This design was run with a modified .lib file in place of the original IHP SG13G2 PDK's. Gate delays, capacitances and power were changed (see the excerpt below), so these are not the results of the original IHP SG13G2. The PDK's .lef, .gds and wire RC files are unchanged.

[config.mk]
export PLATFORM = ihp-sg13g2
export DESIGN_NAME = nvme_pcie_req_sequencer
export DESIGN_NICKNAME = d
export VERILOG_FILES = /design/src/rtl/nvme_pcie_req_sequencer.sv
export SDC_FILE = /design/constraint.sdc
export NUM_CORES = 1
export LEC_CHECK = 0
export ABC_AREA = 1
export BUFFER_PORTS_ARGS = -buffer_cell sg13g2_buf_2
export CAP_MARGIN = 10
export CORE_ASPECT_RATIO = 0.8
export CORE_MARGIN = 25
export CORE_UTILIZATION = 40
export CTS_CLUSTER_DIAMETER = 50
export DETAILED_ROUTE_END_ITERATION = 6
export LIB_FILES = /design/modified/sg13g2_stdcell_typ_1p20V_25C.lib
export SLEW_MARGIN = 10
export SYNTH_ARGS = -nofsm -noshare
export SYNTH_HDL_FRONTEND = slang
export SYNTH_SLANG_ARGS = --single-unit
[constraint.sdc]
create_clock -name axi_aclk -period 6.5 [get_ports axi_aclk]
set_input_delay 0.65 -clock axi_aclk [delete_from_list [all_inputs] [get_ports axi_aclk]]
set_output_delay 0.65 -clock axi_aclk [all_outputs]
set_load 0.02 [all_outputs]
[src/rtl/nvme_pcie_req_sequencer.sv]
// nvme_pcie_req_sequencer
// Feeds the PCIe master pulse interface from two sources: a FIFO of NVMe
// doorbell writes and a single held host register request. One transaction
// is in flight at a time; register requests take priority over doorbells.
// A missing completion halts the block until reset.
module nvme_pcie_req_sequencer #(
   parameter int          FIFO_DEPTH     = 8,
   parameter logic [31:0] DB_BASE        = 32'h1000,
   parameter int          DSTRD          = 0,
   parameter int          TIMEOUT_CYCLES = 4096
) (
   input  logic                          axi_aclk,
   input  logic                          axi_areset,
   input  logic                          db_valid,
   output logic                          db_ready,
   input  logic [3:0]                    db_qid,
   input  logic                          db_is_cq,
   input  logic [15:0]                   db_value,
   output logic [$clog2(FIFO_DEPTH):0]   db_count,
   output logic                          db_error,
   input  logic                          reg_req,
   input  logic                          reg_wr,
   input  logic [31:0]                   reg_addr,
   input  logic [31:0]                   reg_wdata,
   output logic                          reg_busy,
   output logic                          reg_done,
   output logic [31:0]                   reg_rdata,
   output logic                          reg_error,
   output logic                          pcie_write,
   output logic [31:0]                   pcie_waddr,
   output logic [31:0]                   pcie_wdata,
   input  logic                          pcie_wdone,
   input  logic                          pcie_werror,
   output logic                          pcie_read,
   output logic [31:0]                   pcie_raddr,
   input  logic [31:0]                   pcie_rdata,
   input  logic                          pcie_rdone,
   input  logic                          pcie_rerror,
   output logic                          fatal
);

   localparam int AW = $clog2(FIFO_DEPTH);
   localparam int CW = AW + 1;
   localparam int TW = $clog2(TIMEOUT_CYCLES);

   typedef enum logic [1:0] {
      S_IDLE,
      S_ISSUE,
      S_WAIT,
      S_HALT
   } state_t;

   state_t state, state_n;

   // Doorbell FIFO: each entry keeps {qid, is_cq, value}; the address is
   // formed when the entry is popped.
   logic [20:0]   mem [FIFO_DEPTH];
   logic [AW-1:0] wr_ptr, rd_ptr;
   logic [20:0]   head;
   logic [31:0]   head_off;
   logic          push, pop;

   // Held register request.
   logic          reg_pend;
   logic          reg_wr_q;
   logic [31:0]   reg_addr_q;
   logic [31:0]   reg_wdata_q;
   logic          accept;

   // Transaction currently being issued / awaited.
   logic          cur_is_reg;
   logic          cur_wr;
   logic [31:0]   cur_addr;
   logic [31:0]   cur_data;
   logic [TW-1:0] tcount;

   logic          load_reg;
   logic          xact_done;

   assign head     = mem[rd_ptr];
   assign head_off = {27'd0, head[20:17], head[16]} << (2 + DSTRD);

   assign db_ready = !axi_areset && (db_count < CW'(FIFO_DEPTH)) && !fatal;
   assign push     = db_valid && db_ready;
   assign reg_busy = reg_pend || reg_done;
   assign accept   = reg_req && !reg_busy;

   assign pcie_waddr = cur_addr;
   assign pcie_wdata = cur_data;
   assign pcie_raddr = cur_addr;

   // State register.
   // NOTE: every clocked block uses non-blocking (<=) assignments so all
   // registers update together from pre-edge values, independent of block order.
   always_ff @(posedge axi_aclk or posedge axi_areset) begin
      if (axi_areset) state <= S_IDLE;
      else            state <= state_n;
   end

   // Next-state decode and the pulse outputs of the sequencer.
   // NOTE: every output of this block gets a default first so no path leaves
   // a value unassigned, which would infer a latch.
   always_comb begin
      state_n    = state;
      pop        = 1'b0;
      load_reg   = 1'b0;
      xact_done  = 1'b0;
      pcie_write = 1'b0;
      pcie_read  = 1'b0;
      fatal      = 1'b0;
      case (state)
         S_IDLE: begin
            if (reg_pend) begin
               load_reg = 1'b1;
               state_n  = S_ISSUE;
            end else if (db_count != '0) begin
               pop     = 1'b1;
               state_n = S_ISSUE;
            end
         end
         S_ISSUE: begin
            pcie_write = cur_wr;
            pcie_read  = !cur_wr;
            state_n    = S_WAIT;
         end
         S_WAIT: begin
            if (cur_wr ? pcie_wdone : pcie_rdone) begin
               xact_done = 1'b1;
               state_n   = S_IDLE;
            end else if (tcount == TW'(TIMEOUT_CYCLES - 2)) begin
               state_n = S_HALT;
            end
         end
         S_HALT: begin
            fatal = 1'b1;
         end
         default: state_n = S_IDLE;
      endcase
   end

   // Doorbell storage writes.
   // NOTE: the storage array is deliberately not reset; occupancy is tracked
   // by the reset pointers and count, so stale entries are never read.
   always_ff @(posedge axi_aclk) begin
      if (push) mem[wr_ptr] <= {db_qid, db_is_cq, db_value};
   end

   // FIFO pointers and occupancy; simultaneous push and pop keep the count.
   always_ff @(posedge axi_aclk or posedge axi_areset) begin
      if (axi_areset) begin
         wr_ptr   <= '0;
         rd_ptr   <= '0;
         db_count <= '0;
      end else begin
         if (push) wr_ptr <= wr_ptr + AW'(1);
         if (pop)  rd_ptr <= rd_ptr + AW'(1);
         case ({push, pop})
            2'b10:   db_count <= db_count + CW'(1);
            2'b01:   db_count <= db_count - CW'(1);
            default: db_count <= db_count;
         endcase
      end
   end

   // Capture the transaction being issued and run the response timer.
   always_ff @(posedge axi_aclk or posedge axi_areset) begin
      if (axi_areset) begin
         cur_is_reg <= 1'b0;
         cur_wr     <= 1'b0;
         cur_addr   <= '0;
         cur_data   <= '0;
         tcount     <= '0;
      end else begin
         if (load_reg) begin
            cur_is_reg <= 1'b1;
            cur_wr     <= reg_wr_q;
            cur_addr   <= reg_addr_q;
            cur_data   <= reg_wdata_q;
         end else if (pop) begin
            cur_is_reg <= 1'b0;
            cur_wr     <= 1'b1;
            cur_addr   <= DB_BASE + head_off;
            cur_data   <= {16'h0, head[15:0]};
         end
         if (state == S_ISSUE)     tcount <= '0;
         else if (state == S_WAIT) tcount <= tcount + TW'(1);
      end
   end

   // Register request holding and completion / error reporting.
   always_ff @(posedge axi_aclk or posedge axi_areset) begin
      if (axi_areset) begin
         reg_pend    <= 1'b0;
         reg_wr_q    <= 1'b0;
         reg_addr_q  <= '0;
         reg_wdata_q <= '0;
         reg_done    <= 1'b0;
         reg_rdata   <= '0;
         reg_error   <= 1'b0;
         db_error    <= 1'b0;
      end else begin
         reg_done <= 1'b0;
         db_error <= 1'b0;
         if (fatal) begin
            // Halted: any held or new register request is refused at once.
            if (reg_pend) begin
               reg_done  <= 1'b1;
               reg_error <= 1'b1;
               reg_pend  <= 1'b0;
            end else if (accept) begin
               reg_done  <= 1'b1;
               reg_error <= 1'b1;
            end
         end else begin
            if (accept) begin
               reg_pend    <= 1'b1;
               reg_wr_q    <= reg_wr;
               reg_addr_q  <= reg_addr;
               reg_wdata_q <= reg_wdata;
            end
            if (xact_done && cur_is_reg) begin
               reg_done  <= 1'b1;
               reg_pend  <= 1'b0;
               reg_error <= cur_wr ? pcie_werror : pcie_rerror;
               if (!cur_wr) reg_rdata <= pcie_rdata;
            end
            if (xact_done && !cur_is_reg) db_error <= pcie_werror;
         end
      end
   end

endmodule

[ihp-sg13g2_excerpts/config.mk]
# From ihp-sg13g2/config.mk (excerpt)
# A value set with ?= is a default, which the design's own settings replace.
export DONT_USE_CELLS += \
sg13g2_lgcp_1 \
sg13g2_sighold \
sg13g2_slgcp_1 \
sg13g2_dfrbp_2
export IO_PLACER_V ?= Metal2
export IO_PLACER_H ?= Metal3
export CORE_MARGIN ?= 17.5
export PLACE_DENSITY ?= 0.65
export MIN_ROUTING_LAYER    ?= Metal2
export MAX_ROUTING_LAYER    ?= Metal5
[ihp-sg13g2_excerpts/tech.lef]
# From ihp-sg13g2/lef/sg13g2_tech.lef (excerpt)
LAYER Metal2
  TYPE ROUTING ;
  DIRECTION VERTICAL ;
  PITCH 0.48 ;
  WIDTH 0.20 ;
END Metal2
LAYER Metal3
  TYPE ROUTING ;
  DIRECTION HORIZONTAL ;
  PITCH 0.42 ;
  WIDTH 0.20 ;
END Metal3
LAYER Metal4
  TYPE ROUTING ;
  DIRECTION VERTICAL ;
  PITCH 0.48 ;
  WIDTH 0.20 ;
END Metal4
LAYER Metal5
  TYPE ROUTING ;
  DIRECTION HORIZONTAL ;
  PITCH 0.42 ;
  WIDTH 0.20 ;
END Metal5
# From ihp-sg13g2/lef/sg13g2_stdcell.lef (excerpt)
SITE CoreSite
  CLASS CORE ;
  SIZE 0.48 BY 3.78 ;
END CoreSite
[ihp-sg13g2_excerpts/setRC.tcl]
# From ihp-sg13g2/setRC.tcl (excerpt)
# Resistance in kohm and capacitance in pF, per um of wire. Final timing uses extracted values instead.
set_layer_rc -layer Metal2 -resistance 2.53519E-03 -capacitance 1.69121E-04
set_layer_rc -layer Metal3 -resistance 1.54329E-03 -capacitance 1.82832E-04
set_layer_rc -layer Metal4 -resistance 6.31424E-04 -capacitance 1.66454E-04
set_layer_rc -layer Metal5 -resistance 6.84051E-04 -capacitance 8.57431E-05
set_wire_rc -signal -resistance 2.07259E-03 -capacitance 1.73072E-04
set_wire_rc -clock -resistance 2.48603E-03 -capacitance 1.44812E-04
[ihp-sg13g2_excerpts/modified/cells.lib]
/* Modified .lib (not the original IHP SG13G2 values) */
/* An excerpt, not the whole library; the values are the modified ones that the flow read. Cells:
   for some kinds of gate, the type with the most total area after synthesis of run 1. Some cells of
   the worst setup path after synthesis of run 1 are included. Delay tables are given for some arcs
   of that path, cut to the rows and columns near its slews and loads. The other tables are samples,
   cut to their first index points. Everything else is left out. */
/* /design/modified/sg13g2_stdcell_typ_1p20V_25C.lib (modified) */
library (sg13g2_stdcell_typ_1p20V_25C) {
  delay_model : table_lookup;
  capacitive_load_unit (1,pf);
  leakage_power_unit : "1pW";
  time_unit : "1ns";
  voltage_unit : "1V";
  nom_voltage : 1.2;
  power_lut_template (POWER_7x7ds1) {
    variable_1 : input_transition_time;
    variable_2 : total_output_net_capacitance;
  }
  lu_table_template (TIMING_DELAY_7x7ds1) {
    variable_1 : input_net_transition;
    variable_2 : total_output_net_capacitance;
  }
  power_lut_template (passive_POWER_7x1ds1) {
    variable_1 : input_transition_time;
  }
  cell (sg13g2_a21oi_1) {
    area : 9.072;
    cell_leakage_power : 88.1473;
    pin (Y) {
      direction : "output";
      function : "!((A1*A2)+B1)";
      timing () {
        related_pin : "A1";
        timing_sense : negative_unate;
        timing_type : combinational;
        cell_rise (TIMING_DELAY_7x7ds1) {
          index_1 ("0.0186, 0.0966");
          index_2 ("0.001, 0.0234");
          values ( \
            "0.0511321, 0.194786", \
            "0.0791861, 0.230167" \
          );
        }
      }
    }
    pin (A1) {
      direction : "input";
      capacitance : 0.00298378;
    }
    pin (A2) {
      direction : "input";
      capacitance : 0.003019;
    }
    pin (B1) {
      direction : "input";
      capacitance : 0.00284951;
    }
  }
  cell (sg13g2_and2_1) {
    area : 9.072;
    cell_leakage_power : 101.831;
    pin (X) {
      direction : "output";
      function : "(A*B)";
      timing () {
        related_pin : "A";
        timing_sense : positive_unate;
        timing_type : combinational;
        cell_rise (TIMING_DELAY_7x7ds1) {
          index_1 ("0.0186, 0.0966, 0.174");
          index_2 ("0.001, 0.0234, 0.039");
          values ( \
            "0.0722643, 0.147239, 0.194876", \
            "0.107351, 0.183387, 0.23094", \
            "0.130376, 0.207313, 0.255112" \
          );
        }
      }
    }
    pin (A) {
      direction : "input";
      capacitance : 0.00259341;
    }
    pin (B) {
      direction : "input";
      capacitance : 0.00258684;
    }
  }
  cell (sg13g2_buf_4) {
    area : 14.5152;
    cell_leakage_power : 175.424;
    pin (X) {
      direction : "output";
      function : "A";
    }
    pin (A) {
      direction : "input";
      capacitance : 0.00377619;
    }
  }
  cell (sg13g2_buf_8) {
    area : 23.5872;
    pin (X) {
      direction : "output";
      function : "A";
      timing () {
        related_pin : "A";
        timing_sense : positive_unate;
        timing_type : combinational;
        cell_fall (TIMING_DELAY_7x7ds1) {
          index_1 ("0.0186, 0.0966, 0.174, 0.3294");
          index_2 ("0.001, 0.1872, 0.312");
          values ( \
            "0.0970828, 0.198019, 0.253025", \
            "0.154305, 0.257105, 0.312203", \
            "0.192403, 0.298535, 0.353656", \
            "0.247438, 0.361098, 0.416311" \
          );
        }
      }
    }
    pin (A) {
      direction : "input";
      capacitance : 0.0087371;
    }
  }
  cell (sg13g2_dfrbpq_1) {
    area : 48.9888;
    cell_leakage_power : 204.206;
    pin (Q) {
      direction : "output";
      function : "IQ";
      timing () {
        related_pin : "CLK";
        timing_sense : non_unate;
        timing_type : rising_edge;
        cell_rise (TIMING_DELAY_7x7ds1) {
          index_1 ("0.0186, 0.0966, 0.174");
          index_2 ("0.001, 0.0234, 0.039");
          values ( \
            "0.153186, 0.217125, 0.259575", \
            "0.190005, 0.254508, 0.297071", \
            "0.215161, 0.279545, 0.322098" \
          );
        }
      }
    }
    pin (CLK) {
      direction : "input";
      capacitance : 0.00213265;
      internal_power () {
        rise_power (passive_POWER_7x1ds1) {
          index_1 ("0.0186, 0.0966, 0.174");
          values ( \
            "0.0079537, 0.00767556, 0.00769457" \
          );
        }
      }
    }
    pin (D) {
      direction : "input";
      capacitance : 0.00109311;
    }
    pin (RESET_B) {
      direction : "input";
      capacitance : 0.00391673;
    }
    ff (IQ,IQN) {
      clear : "RESET_B'";
      clocked_on : "CLK";
      next_state : "D";
    }
  }
  cell (sg13g2_inv_1) {
    area : 5.4432;
    cell_leakage_power : 46.6224;
    pin (Y) {
      direction : "output";
      function : "!(A)";
    }
    pin (A) {
      direction : "input";
      capacitance : 0.00289612;
    }
  }
  cell (sg13g2_inv_8) {
    area : 18.144;
    pin (Y) {
      direction : "output";
      function : "!(A)";
      timing () {
        related_pin : "A";
        timing_sense : negative_unate;
        timing_type : combinational;
        cell_rise (TIMING_DELAY_7x7ds1) {
          index_1 ("0.0186, 0.0966");
          index_2 ("0.001, 0.1872");
          values ( \
            "0.0251508, 0.130327", \
            "0.0462764, 0.195603" \
          );
        }
      }
    }
    pin (A) {
      direction : "input";
      capacitance : 0.0226752;
    }
  }
  cell (sg13g2_mux2_1) {
    area : 18.144;
    cell_leakage_power : 125.633;
    pin (X) {
      direction : "output";
      function : "(!S*A0)+(S*A1)";
      timing () {
        related_pin : "A0";
        timing_sense : positive_unate;
        timing_type : combinational;
        cell_rise (TIMING_DELAY_7x7ds1) {
          index_1 ("0.0186, 0.0966, 0.174");
          index_2 ("0.001, 0.0234, 0.039");
          values ( \
            "0.125198, 0.23711, 0.307454", \
            "0.181476, 0.293915, 0.364412", \
            "0.219773, 0.333627, 0.404351" \
          );
        }
      }
    }
    pin (A0) {
      direction : "input";
      capacitance : 0.00233566;
    }
    pin (A1) {
      direction : "input";
      capacitance : 0.00242307;
    }
    pin (S) {
      direction : "input";
      capacitance : 0.00424226;
    }
  }
  cell (sg13g2_nand2_1) {
    area : 7.2576;
    cell_leakage_power : 58.4968;
    pin (Y) {
      direction : "output";
      function : "!(A*B)";
      internal_power () {
        related_pin : "B";
        rise_power (POWER_7x7ds1) {
          index_1 ("0.0186, 0.0966");
          index_2 ("0.001, 0.0234");
          values ( \
            "0.00159206, 0.00171248", \
            "0.00146756, 0.00160138" \
          );
        }
      }
    }
    pin (A) {
      direction : "input";
      capacitance : 0.00268391;
    }
    pin (B) {
      direction : "input";
      capacitance : 0.00276965;
    }
  }
  cell (sg13g2_nand2_2) {
    area : 10.8864;
    pin (Y) {
      direction : "output";
      function : "!(A*B)";
      timing () {
        related_pin : "A";
        timing_sense : negative_unate;
        timing_type : combinational;
        cell_fall (TIMING_DELAY_7x7ds1) {
          index_1 ("0.0186, 0.0966, 0.174");
          index_2 ("0.001, 0.0468");
          values ( \
            "0.0280366, 0.129772", \
            "0.0491508, 0.171584", \
            "0.061064, 0.207901" \
          );
        }
      }
    }
    pin (A) {
      direction : "input";
      capacitance : 0.00520021;
    }
    pin (B) {
      direction : "input";
      capacitance : 0.00531321;
    }
  }
  cell (sg13g2_nor2_1) {
    area : 7.2576;
    cell_leakage_power : 61.3634;
    pin (Y) {
      direction : "output";
      function : "!(A+B)";
    }
    pin (A) {
      direction : "input";
      capacitance : 0.00273661;
    }
    pin (B) {
      direction : "input";
      capacitance : 0.00262715;
    }
  }
  cell (sg13g2_nor2_2) {
    area : 10.8864;
    pin (Y) {
      direction : "output";
      function : "!(A+B)";
      timing () {
        related_pin : "B";
        timing_sense : negative_unate;
        timing_type : combinational;
        cell_rise (TIMING_DELAY_7x7ds1) {
          index_1 ("0.0186, 0.0966");
          index_2 ("0.001, 0.0234, 0.039");
          values ( \
            "0.0453489, 0.145003, 0.211663", \
            "0.075314, 0.194533, 0.26269" \
          );
        }
      }
    }
    pin (A) {
      direction : "input";
      capacitance : 0.00522299;
    }
    pin (B) {
      direction : "input";
      capacitance : 0.00504389;
    }
  }
  cell (sg13g2_o21ai_1) {
    area : 9.072;
    cell_leakage_power : 49.3896;
    pin (Y) {
      direction : "output";
      function : "!((A1+A2)*B1)";
      timing () {
        related_pin : "A2";
        timing_sense : negative_unate;
        timing_type : combinational;
        cell_rise (TIMING_DELAY_7x7ds1) {
          index_1 ("0.0186, 0.0966");
          index_2 ("0.001, 0.0234");
          values ( \
            "0.0853863, 0.315891", \
            "0.12833, 0.367908" \
          );
        }
      }
      internal_power () {
        related_pin : "B1";
        rise_power (POWER_7x7ds1) {
          index_1 ("0.0186, 0.0966");
          index_2 ("0.001, 0.0234");
          values ( \
            "0.00139817, 0.00182217", \
            "0.00127155, 0.00162731" \
          );
        }
      }
    }
    pin (A1) {
      direction : "input";
      capacitance : 0.00246123;
    }
    pin (A2) {
      direction : "input";
      capacitance : 0.00243864;
    }
    pin (B1) {
      direction : "input";
      capacitance : 0.00234303;
    }
  }
  cell (sg13g2_tiehi) {
    area : 7.2576;
    cell_leakage_power : 41.8076;
    pin (L_HI) {
      direction : "output";
      function : "1";
    }
  }
  cell (sg13g2_xnor2_1) {
    area : 14.5152;
    cell_leakage_power : 101.279;
    pin (Y) {
      direction : "output";
      function : "!(A^B)";
      timing () {
        related_pin : "A";
        timing_sense : non_unate;
        timing_type : combinational;
        cell_rise (TIMING_DELAY_7x7ds1) {
          index_1 ("0.0186, 0.0966");
          index_2 ("0.001, 0.0234, 0.039");
          values ( \
            "0.0630995, 0.216241, 0.320563", \
            "0.0950478, 0.253556, 0.3583" \
          );
        }
      }
    }
    pin (A) {
      direction : "input";
      capacitance : 0.00590288;
    }
    pin (B) {
      direction : "input";
      capacitance : 0.00534273;
    }
  }
}
Results with the modified .lib:
Yosys cells after proc, flatten, opt, wreduce, memory -nomap -nowiden --
Memories as Yosys holds them, arrays and structs flattened. Cells that the tools add are included.
Storage, ports and cells: memories 1, register bits 191, output and inout port bits 140, word-level logic and storage cells 102, input bits 126, memory bits (writable) 168
Memories:
- mem | depth 8, width 21, read ports 1, clocked after memory_dff 0, wr ports 1, RTL line 57 | logic [20:0] mem [FIFO_DEPTH];
Cells by class: bitwise operators 2, order comparisons 1, add/subtract/negate cells 6, reduce and logical (&&, ||, !) cells 24, mux-type cells 42, equality and inequality tests 9
Operators by type and width (count):
- 2-to-1 mux 32 bit | 4
- 2-to-1 mux 1 bit | 30
- 2-to-1 mux 12 bit | 2
- adder 13 x 7 -> 14 bit, first input constant | 1
- adder 12 x 1 -> 12 bit, second input constant | 1
- equality test 12 bit, second input constant | 1
- 2-to-1 mux 2 bit | 4
- case mux 4 bit (2 select lines) | 1
- nonzero test 2 bit | 4
- adder 3 x 1 -> 3 bit, second input constant | 2
- equality test 2 bit, second input constant | 3
- logical AND 1 bit | 6
- != test 3 bit, second input constant | 2
- case mux 2 bit (3 select lines) | 1
- AND reduction 3 bit | 2
- nonzero test 3 bit | 2
- zero test 1 bit | 5
- adder 4 x 1 -> 4 bit, second input constant | 1
- equality test 2 x 1 -> 1 bit, second input constant | 2
- less-than comparator 4 bit, second input constant | 1
- AND reduction 2 bit | 2
- nonzero test 4 bit | 1
- subtractor 4 x 1 -> 4 bit, second input constant | 1
- != test 3 x 1 -> 1 bit, second input constant | 1
- 3 further kinds | 4

Longest topological paths before layout --
Gate-level depths: netlist of run 1.
depth in word-level cells 7, mapped depth 11, mapped depth without buffers 10

Least setup slack after synthesis of run 1 --
Ideal clock, no wire load.
path kind input -> register, from in axi_areset, to mem mem[3][20], arrival 1673 ps, path slack 4695 ps, path buffers 3, required time 6368 ps, setup time 132 ps, stages 10, cells stage by stage nor2_2 -> nand3_1 -> buf_8 -> inv_8 -> nand2_2 -> nor2_2 -> nand2_2 -> buf_8 -> buf_8 -> o21ai_1
On the way: cells in the longest elaborated chain, start to end 6
Ends and longest elaborated chain:
- from (decl) | RTL line 13 | input logic axi_areset,
- zero test 1 bit (no line)
- logical AND 1 bit (2 in a row) | RTL line 83 | assign db_ready = !axi_areset && (db_count < CW'(FIFO_DEPTH)) && !fatal;
- logical AND 1 bit | RTL line 84 | assign push = db_valid && db_ready;
- 2-to-1 mux 1 bit | RTL line 145 | if (push) mem[wr_ptr] <= {db_qid, db_is_cq, db_value};
- 2-to-1 mux 1 bit (not written as such) | RTL line 145
- to (decl) | RTL line 57
Every way passes these cells.

Final worst setup path of run 1 --
from reg state[0], to reg cur_data[4], in the netlist pcie_wdata[4]
On the way: cells in the longest elaborated chain, start to end 3, elaborated cells between the ends (all ways) 5, those cells by class mux: 3; reduce/logical: 2
Ends and longest elaborated chain:
- from (decl) | RTL line 53 | state_t state, state_n;
- from (signal assigned) | RTL line 97 | else state <= state_n;
- zero test 2 bit (*) | RTL line 111 | case (state)
- 2-to-1 mux 1 bit | RTL line 111
- 2-to-1 mux 32 bit or nonzero test 2 bit (tied branches)
- to (signal assigned) | RTL line 178 | cur_data <= reg_wdata_q;
- to (signal assigned) | RTL line 183 | cur_data <= {16'h0, head[15:0]};
- to (decl) | RTL line 74 | logic [31:0] cur_data;
Mark *: on every way between the ends. The rest lies on a longest branch, timed or not. A chain may end at the register's enable or synchronous reset.

The excerpt's cells in the synthesized netlist of run 1 --
Cells by type:
- dfrbpq_1 | count 359, total area 17587.0 sq um
- nand2_1 | count 352, total area 2554.7 sq um
- o21ai_1 | count 233, total area 2113.8 sq um
- mux2_1 | count 95, total area 1723.7 sq um
- inv_1 | count 98, total area 533.4 sq um
- buf_4 | count 31, total area 450.0 sq um
- buf_8 | count 18, total area 424.6 sq um
- nor2_1 | count 27, total area 196.0 sq um
- a21oi_1 | count 16, total area 145.2 sq um
- xnor2_1 | count 7, total area 101.6 sq um
- nand2_2 | count 6, total area 65.3 sq um
- nor2_2 | count 6, total area 65.3 sq um
- and2_1 | count 3, total area 27.2 sq um
- inv_8 | count 1, total area 18.1 sq um
- tiehi | count 1, total area 7.3 sq um
- types not in the excerpt (16) | count 321, total area 2944.6 sq um
- total | count 1574, total area 28957.6 sq um

Worst setup path after synthesis of run 1, arc by arc --
Ideal clock, no wire load.
Start of the path: path kind input -> register, input arrival 0.6500 ns
Arcs:
- nor2_2 | pins B -> Y, edge in and out fall -> rise, input slew 0.0000 ns, fanout 2, output load 0.0054 pF, cell delay 0.0570 ns, output arrival 0.7070 ns
- nand3_1 | pins A -> Y, edge in and out rise -> fall, input slew 0.0735 ns, fanout 1, output load 0.0086 pF, cell delay 0.1119 ns, output arrival 0.8189 ns
- buf_8 | pins A -> X, edge in and out fall -> fall, input slew 0.1023 ns, fanout 6, output load 0.0404 pF, cell delay 0.1789 ns, output arrival 0.9978 ns
- inv_8 | pins A -> Y, edge in and out fall -> rise, input slew 0.0511 ns, fanout 3, output load 0.0109 pF, cell delay 0.0405 ns, output arrival 1.0383 ns
- nand2_2 | pins A -> Y, edge in and out rise -> fall, input slew 0.0296 ns, fanout 2, output load 0.0102 pF, cell delay 0.0521 ns, output arrival 1.0904 ns
- nor2_2 | pins B -> Y, edge in and out fall -> rise, input slew 0.0501 ns, fanout 3, output load 0.0159 pF, cell delay 0.1292 ns, output arrival 1.2196 ns
- nand2_2 | pins A -> Y, edge in and out rise -> fall, input slew 0.1287 ns, fanout 1, output load 0.0086 pF, cell delay 0.0760 ns, output arrival 1.2956 ns
- buf_8 | pins A -> X, edge in and out fall -> fall, input slew 0.0568 ns, fanout 6, output load 0.0396 pF, cell delay 0.1463 ns, output arrival 1.4419 ns
- buf_8 | pins A -> X, edge in and out fall -> fall, input slew 0.0484 ns, fanout 10, output load 0.0261 pF, cell delay 0.1327 ns, output arrival 1.5746 ns
- o21ai_1 | pins A2 -> Y, edge in and out fall -> rise, input slew 0.0405 ns, fanout 1, output load 0.0011 pF, cell delay 0.0983 ns, output arrival 1.6729 ns
At the end point: arrival 1.6729 ns, required time 6.3678 ns, path slack 4.6949 ns

Results with the modified .lib:
==> results of run 1 <==
==> per-stage QoR <==
| stage | cell area, um2 | hold slack (ns) |
|---|---|---|
| 6_report | 35300 | 0.293 |
| 5_1_grt | 35300 | 0.300 |
| 4_1_cts | 35300 | 0.295 |
| 3_5_place_dp | 32200 | 0.287 |
| 3_3_place_gp | 32200 | 0.282 |
| 2_1_floorplan | 30200 | 0.270 |
==> power groups by stage <==
stage | sequential, W | combinational (W) | clock, W
finish | 0.00330 | 0.00175 | 0.00206
global route | 0.00337 | 0.00195 | 0.00217
CTS | 0.00331 | 0.00176 | 0.00208
detailed placement | 0.00333 | 0.00175 | 0
global placement | 0.00332 | 0.00171 | 0
floorplan | 0.00337 | 0.00107 | 0
==> final cells by class <==
| type | count | area share [%] |
|---|---|---|
| flip-flops and latches | 359 | 49.8 |
| tie cells | 168 | 3.45 |
| multi-input cells | 980 | 26.2 |
| repair buffers | 418 | 9.95 |
| clock buffers | 76 | 8.70 |
| inverters | 104 | 1.68 |
| clock inverters | 8 | 0.164 |
==> metal layers <==
layer,wire length (um),GRT usage (%)
Metal5,0,0
Metal4,1010,0.0869
Metal3,26300,12.2
Metal2,34400,19.4
==> how the worst max path moves through the flow <==
stage                     startpoint             to  slack (ns)  cells after the start
after detailed placement  axi_areset     mem[7][15]        3.49                     12
after CTS                   state[0]  pcie_wdata[4]        3.73                     11
final                       state[0]  pcie_wdata[4]        3.85                     11
after global placement    axi_areset     mem[7][13]        3.58                     12
after floorplan           axi_areset     cur_is_reg        1.82                      1
after global routing        state[0]  pcie_wdata[4]        3.45                     11
==> layout by cell type (no fill, tap or decap), drive strengths merged, types with 3 or more instances in the layout <==
cell type,n
a21oi,16
a221oi,9
a22oi,5
and2,3
buf,494
dfrbpq,359
inv,112
mux2,95
nand2,358
nand2b,79
nand3,102
nand4,29
nor2,33
nor3,4
o21ai,233
tiehi,168
xnor2,7
==> cells by family after synthesis <==
group / after synthesis / share of synthesized area, %
xor gates and xnor gates: 8 / 0.401
buffers and inverters: 234 / 7.26
DFF: 359 / 60.7
other: 1 / 0.0251
AOI/OAI and AO/OA: 264 / 8.48
muxes: 95 / 5.95
and+or+nand+nor: 613 / 17.1
==> worst max-delay path: stages (launching register included) <==
cell	delay (ns)
dfrbpq_1	0.19
inv_2	0.07
nand2b_1	0.10
nor2_1	0.56
inv_1	0.20
nand2_1	0.25
inv_4	0.08
buf_1	0.30
buf_1	0.31
buf_1	0.31
nand2_1	0.07
nand3_1	0.09
==> results.tsv, run 1 <==
stage	metric	value	unit
placement	pre_cts_ws	3.49	ns
logic_synthesis	netlist_area	29000	um2
placement	place_congestion	0.573	
clock_tree	path_clk_slew	0.04	ns
cells_and_area	fillers	4019	
floorplan	rows	63	
clock_tree	cts_setup_buffers	0	
placement	dpl.cell_count	2029	
worst_setup_path	ff2ff_setup_slack	3.85	ns
cells_and_area	multi_input_area	9260	um2
sta	worst_pin_slew	0.678	ns
detailed_routing	dr.pass1.iters	5	
sta	min_period	2.65	ns
logic_synthesis	synth_top_area_share	60.7	%
pwr	switching_share	27.5	%
cells_and_area	largest_register_ffs	168	
global_routing	grt_pass1_wl	92200	um
min_path	hold_start	reg_addr_q[22]	
clock_tree	hold_buffers	0	
clock_tree	h-tree-depth	3	
detailed_routing	wl_per_cell	29.2	um
pwr	power_frac_comb	24.6	%
cells_and_area	top_register	mem	
global_routing	grt.overflow.total	0	
worst_setup_path	critPathLaunchType	flop	
floorplan	coreArea	71400	um2
pwr	p_seq_share	46.4	%
pwr	p_leak	1690	nW
logic_synthesis	ys_ff_latch	359	
global_routing	track_usage	7.74	%
sta	timing.fmax	0.377	GHz
logic_synthesis	synth.avg_cell_area	18.4	um2
cells_and_area	antennaDiodeCount	0	
global_routing	antenna_found_initial	0	
global_routing	grt_start_max_net_pins	9	
pwr	p_int	0.00516	W
cells_and_area	final_util	49.4	%
logic_synthesis	synth_top_cell_by_area	dfrbpq_1	
placement	dp_hpwl	48500	um
worst_setup_path	rr_startpoint	state[0]	
sta	slew-limit-headroom	73.0	%
detailed_routing	drt_iter0_drc	607	
floorplan	die_h	291	um
worst_setup_path	end_kind	flop	
floorplan	dieArea	102000	um2
logic_synthesis	ys_types	31	
global_routing	grt_pass1_vias	12600	
pwr	switchingPower	0.00195	W
pwr	total_power	0.00711	W
sta	setup_viol	0	
logic_synthesis	ys.flop_type	dfrbpq_1	
cells_and_area	regArea	17600	um2
sta	fanout_violations	0	
min_path	min_path_cells	2	
run_status	status	finished clean	
run	drv_cap	0	
floorplan	taps	0	
cells_and_area	final_cells	2113	
worst_setup_path	critPathMaxFanout	8	
logic_synthesis	synthCells	1574	
floorplan	start_util	40.5	%
sta	rsz0062_at_grt	false	
cells_and_area	nets	2216	
detailed_routing	drcViolationCount	0	
detailed_routing	routed_wl	61700	um
floorplan	ios	266	
clock_tree	cts_sinks	359	
clock_tree	cts_resized	0	
sta	slew_violations	0	
clock_tree	numCtsBuffers	59	
logic_synthesis	ys_seq_area_share	60.7	%
placement	portBuffers	265	
worst_setup_path	worstPathArrival	2.99	ns
logic_synthesis	synthTopCellsByCount	dfrbpq_1 (359), nand2_1 (352), o21ai_1 (233)	
sta	min_period_over_period	40.8	%
sta	fin_skew	0.0125	ns
detailed_routing	post_drt_via_cell_ratio	5.70	
logic_synthesis	yosysWarnings	1	
worst_setup_path	crit_required	6.84	ns
clock_tree	clk_latency	0.48	ns
worst_setup_path	rr_endpoint	pcie_wdata[4]	
min_path	hold_end	pcie_raddr[22]	
cells_and_area	area_growth_syn_to_layout	21.9	%
cells_and_area	drive_above_1_share	17.2	%
logic_synthesis	yosys-top-cells-area	dfrbpq_1 (61%), nand2_1 (8.8%), o21ai_1 (7.3%)	
sta	setup_slack	3.85	ns
min_path	hold_class	flop to flop	
worst_setup_path	reg2reg_depth	11	
pwr	ir_drop	3.01	mV
detailed_routing	vias	12000	
detailed_routing	antenna_violating_nets_post_route	0	
worst_setup_path	critPathKind	flop to flop	
pwr	powerDensity	202	nW/um2
sta	hold_violations	0	
sta	final.setup.tns	0	ns
floorplan	die_w	351	um
pwr	power_frac_clock	29.0	%
clock_tree	cts_max_path_buffers	3	
clock_tree	cts-root-buf	buf_16	
clock_tree	cts_tree	built	
logic_synthesis	synthMostInstantiatedCell	dfrbpq_1	
No activity file was read; power rests on OpenSTA's default activity.
==> inputs of run 2 (changes only) <==
- clock period: 6.5 -> 2.4 ns (I/O delays scaled with it)
Results with the modified .lib:
==> results.tsv, run 2 (synthesis gave the netlist of run 1 again) <==
stage	metric	value	unit
worst_setup_path	critPathLaunchType	flop	
clock_tree	hold_buffers	76	
sta	final.setup.tns	0	ns
cells_and_area	final_util	51.8	%
sta	fin_skew	0.00941	ns
cells_and_area	layout_common_cells	dfrbpq_1 (359), nand2_1 (352), buf_2 (277)	
global_routing	grt_pass1_vias	13100	
clock_tree	cts_max_path_buffers	3	
sta	worst_pin_slew	0.406	ns
floorplan	start_util	40.5	%
worst_setup_path	reg2reg_depth	7	
sta	timing.fmax	0.505	GHz
worst_setup_path	crit_end	mem[4][2]	
detailed_routing	wl_per_cell	28.9	um
sta	slew-limit-headroom	83.8	%
floorplan	die_h	291	um
clock_tree	cts_tree	built	
floorplan	dieArea	102000	um2
global_routing	track_usage	8.11	%
sta	min_period	1.98	ns
clock_tree	h-tree-depth	3	
pwr	total_power	0.0196	W
placement	portBuffers	265	
detailed_routing	post_drt_via_cell_ratio	5.60	
detailed_routing	antenna_violating_nets_post_route	0	
sta	min_period_over_period	82.6	%
cells_and_area	nets	2323	
worst_setup_path	worstPathArrival	2.32	ns
detailed_routing	drcViolationCount	0	
clock_tree	path_clk_slew	0.04	ns
min_path	hold_class	input port to flop	
floorplan	taps	0	
worst_setup_path	crit_path_start	db_count[3]	
cells_and_area	area_growth_syn_to_layout	27.8	%
pwr	ir_drop	17.1	mV
sta	hold_violations	0	
worst_setup_path	critPathMaxFanout	8	
detailed_routing	routed_wl	64400	um
pwr	powerDensity	528	nW/um2
global_routing	grt_start_max_net_pins	9	
run	drv_cap	0	
min_path	min_path_cells	3	
global_routing	antenna_found_initial	0	
global_routing	grt.overflow.total	0	
floorplan	coreArea	71400	um2
cells_and_area	drive_above_1_share	17.4	%
floorplan	ios	266	
sta	slew_violations	0	
worst_setup_path	rr_endpoint	mem[4][2]	
floorplan	rows	63	
cells_and_area	final_cells	2226	
worst_setup_path	crit_required	2.74	ns
placement	dpl.cell_count	2052	
cells_and_area	top_register	mem	
sta	rsz0062_at_grt	false	
worst_setup_path	critPathKind	flop to flop	
floorplan	die_w	351	um
worst_setup_path	end_kind	flop	
clock_tree	cts-root-buf	buf_16	
placement	place_congestion	0.574	
worst_setup_path	rr_startpoint	db_count[3]	
cells_and_area	antennaDiodeCount	0	
cells_and_area	final_common_cell	dfrbpq_1	
clock_tree	cts_sinks	359	
clock_tree	numCtsBuffers	62	
worst_setup_path	ff2ff_setup_slack	0.42	ns
global_routing	grt_pass1_wl	95900	um
detailed_routing	drt_iter0_drc	673	
detailed_routing	dr.pass1.iters	5	
detailed_routing	vias	12500	
placement	dp_hpwl	49800	um
clock_tree	cts_setup_buffers	0	
sta	setup_viol	0	
run_status	status	finished clean	
clock_tree	clk_latency	0.48	ns
clock_tree	cts_resized	0	
sta	fanout_violations	0	
cells_and_area	largest_register_ffs	168	
pwr	p_leak	1630	nW
## run 2: cell types whose count changed in the layout (fill, tap and decap cells not counted), moves of 2 or more
cell and delta:
buf_4 +10, buf_8 +2, inv_4 +4, dlygate4sd3_1 +81, inv_2 -3, buf_2 +12, buf_1 +8
## run 2: how the worst min path moves through the flow
| stage | from | end |
|---|---|---|
| after detailed placement | reg_wdata_q[21] | pcie_wdata[21] |
| after global routing | reg_addr[7] | reg_addr_q[7] |
| final | reg_wr | reg_wr_q |
| after floorplan | tcount[11] | tcount[11] |
| after global placement | reg_addr_q[9] | pcie_raddr[9] |
| after CTS | pcie_rdata[23] | reg_rdata[23] |
## run 2: stage by stage
step / worst slack [ns] / hold WS [ns] / instance area [um2]
4_1_cts: 0.446 / 0.000344 / 36900
3_5_place_dp: 0.305 / 0.284 / 32400
3_3_place_gp: 0.415 / 0.279 / 32400
5_1_grt: 0.263 / 0.000401 / 37000
2_1_floorplan: 0.0148 / 0.270 / 30200
6_report: 0.419 / 0.0486 / 37000
## run 2: where the power goes
part / internal (W) / switching [W]
Combinational: 0.00211 / 0.00273
Sequential: 0.00813 / 0.000873
Clock: 0.00392 / 0.00180
## run 2: layer usage
layer   share of wire (%)  routed length, um  track usage, %  vias up
Metal5              0.056                 36               0        -
Metal4                2.2               1410           0.137        9
Metal3                 44              28200            13.2      193
Metal2                 54              34700            19.7     5714
Metal1                  -                  -               -     6556
## run 2: area by class of cell
| type | instances | area [um2] |
|---|---|---|
| Clock buffer | 85 | 3160 |
| Clock inverter | 8 | 72.6 |
| Fill cell | 3908 | 34400 |
| Inverter | 104 | 593 |
| Multi-Input combinational cell | 980 | 9260 |
| Sequential cell | 359 | 17600 |
| Tie cell | 168 | 1220 |
| Timing Repair Buffer | 522 | 5110 |
## run 2: critical path: stages (launching register included)
cell and delay (ns):
dfrbpq_1 0.22, nor2_2 0.12, nand3_1 0.34, nor2_1 0.23, nand3b_1 0.33, buf_1 0.23, buf_1 0.21, o21ai_1 0.17
==> inputs of run 3 (changes only) <==
- clock period: 2.4 -> 2.05 ns (I/O delays scaled with it)
Results with the modified .lib:
==> results.tsv, run 3 (synthesis gave the netlist of run 1 again) <==
stage	metric	value	unit
run_status	status	finished clean	
detailed_routing	antenna_violating_nets_post_route	0	
detailed_routing	dr.pass1.iters	4	
cells_and_area	fillers	3887	
placement	portBuffers	265	
worst_setup_path	critPathKind	flop to flop	
floorplan	taps	0	
placement	place_congestion	0.579	
cells_and_area	nets	2351	
cells_and_area	drive_above_1_share	18.4	%
min_path	hold_class	input port to flop	
sta	hold_violations	0	
clock_tree	numCtsBuffers	62	
sta	timing.fmax	0.524	GHz
clock_tree	clk_latency	0.48	ns
worst_setup_path	reg2reg_depth	10	
sta	fin_hold_ws	0.0565	ns
sta	fin_skew	0.00905	ns
worst_setup_path	crit_required	2.37	ns
sta	min_period_over_period	93.1	%
floorplan	start_util	40.5	%
pwr	ir_drop	13.0	mV
sta	fanout_violations	0	
clock_tree	cts_sinks	359	
cells_and_area	antennaDiodeCount	0	
cells_and_area	top_register	mem	
floorplan	die_h	291	um
placement	placed_cell_area	32600	um2
sta	worst_pin_slew	0.358	ns
cells_and_area	fin_area	37500	um2
worst_setup_path	critPathLaunchType	flop	
pwr	p_leak	1610	nW
cells_and_area	layout_common_cells	dfrbpq_1 (359), nand2_1 (352), buf_2 (294)	
detailed_routing	drt_iter0_drc	669	
floorplan	coreArea	71400	um2
sta	slew-limit-headroom	85.7	%
global_routing	track_usage	8.14	%
worst_setup_path	critPathSlowestCell	nand3_1	
pwr	powerDensity	616	nW/um2
worst_setup_path	worstPathArrival	2.23	ns
global_routing	grt_pass1_vias	13200	
placement	dp_hpwl	49500	um
detailed_routing	drcViolationCount	0	
sta	min_period	1.91	ns
detailed_routing	post_drt_via_cell_ratio	5.59	
floorplan	rows	63	
placement	pre_cts_ws	-0.0708	ns
sta	slew_violations	0	
detailed_routing	vias	12600	
cells_and_area	final_common_cell	dfrbpq_1	
pwr	total_power	0.0231	W
cells_and_area	final_util	52.5	%
detailed_routing	wl_per_cell	28.9	um
worst_setup_path	critPathMaxFanout	8	
sta	setup_slack	0.142	ns
cells_and_area	largest_register_ffs	168	
global_routing	grt_pass1_wl	96900	um
min_path	min_path_cells	2	
sta	rsz0062_at_grt	true	
floorplan	dieArea	102000	um2
clock_tree	h-tree-depth	3	
clock_tree	cts_max_path_buffers	3	
detailed_routing	routed_wl	65000	um
global_routing	antenna_found_initial	0	
floorplan	die_w	351	um
clock_tree	path_clk_slew	0.04	ns
sta	setup_viol	0	
cells_and_area	area_growth_syn_to_layout	29.4	%
worst_setup_path	end_kind	flop	
worst_setup_path	cpPeakStageDelay	0.24	ns
clock_tree	cts_tree	built	
global_routing	grt_start_max_net_pins	9	
clock_tree	cts-root-buf	buf_16	
floorplan	ios	266	
run	drv_cap	0	
worst_setup_path	critical_path.cell_chain	nor2_2, nand3_1, buf_4, inv_8, nand2_2, nor2_2, nand2_2, buf_8, buf_1, o21ai_1	
global_routing	grt.overflow.total	0	
[run 3: cell types whose count changed in the layout (fill, tap and decap cells not counted), sizes merged]
| cell | previous run | this run |
|---|---|---|
| dlygate4sd3 | 81 | 97 |
| buf | 526 | 534 |
[run 3: layout make-up]
type	count	area, um2	area share [%]
Tie cell	168	1220	3.25
Clock inverter	8	72.6	0.194
Timing Repair Buffer	550	5570	14.9
Clock buffer	81	3160	8.44
Inverter	104	597	1.59
Multi-Input combinational cell	980	9260	24.7
Sequential cell	359	17600	46.9
[run 3: report_power, final]
group / switching (W) / internal (W) / total, W
Combinational: 0.00327 / 0.00257 / 0.00584
Sequential: 0.00101 / 0.00952 / 0.0105
Clock: 0.00211 / 0.00462 / 0.00674
[run 3: metal layers]
layer,share of wire (%),GRT usage (%),wire length [um]
Metal2,55,20.2,36000
Metal5,0,0,0
Metal3,43,13.0,28000
Metal4,1.5,0.0414,948
[run 3: critical path, delay by kind of cell, from the launching register on]
family	cells	cell delay, ns
simple gates	5	0.70
buf+inv	4	0.66
flops	1	0.21
compound gates	1	0.19
[run 3: repair_timing]
item | 4_1_cts | 5_1_grt
endpoints found under the setup margin | 0 | 29
endpoints found under the hold margin | 96 | 1
resized for setup | 0 | 2
setup buffers | 0 | 4
hold buffers | 96 | 1
[run 3: per-stage QoR]
stage          std cells  setup TNS (ns)
3_5_place_dp        2060          -0.525
3_3_place_gp        2057         -0.0718
5_1_grt             2250         -0.0141
6_report            2250               0
4_1_cts             2245               0
2_1_floorplan       1741               0
[run 3: path summary, 6_finish.rpt]
| path | end | slack, ns | startpoint |
|---|---|---|---|
| hold reg to reg | pcie_raddr[21] | 0.29 | reg_addr_q[21] |
| min in group asynchronous | pcie_raddr[12] | 0.31 | axi_areset |
| max in group asynchronous | pcie_wdata[18] | 1.22 | axi_areset |
| setup / recovery | mem[3][11] | 0.14 | db_count[3] |
| hold / removal | reg_wdata_q[4] | 0.06 | reg_wdata[4] |
| setup reg to reg | mem[3][11] | 0.14 | db_count[3] |
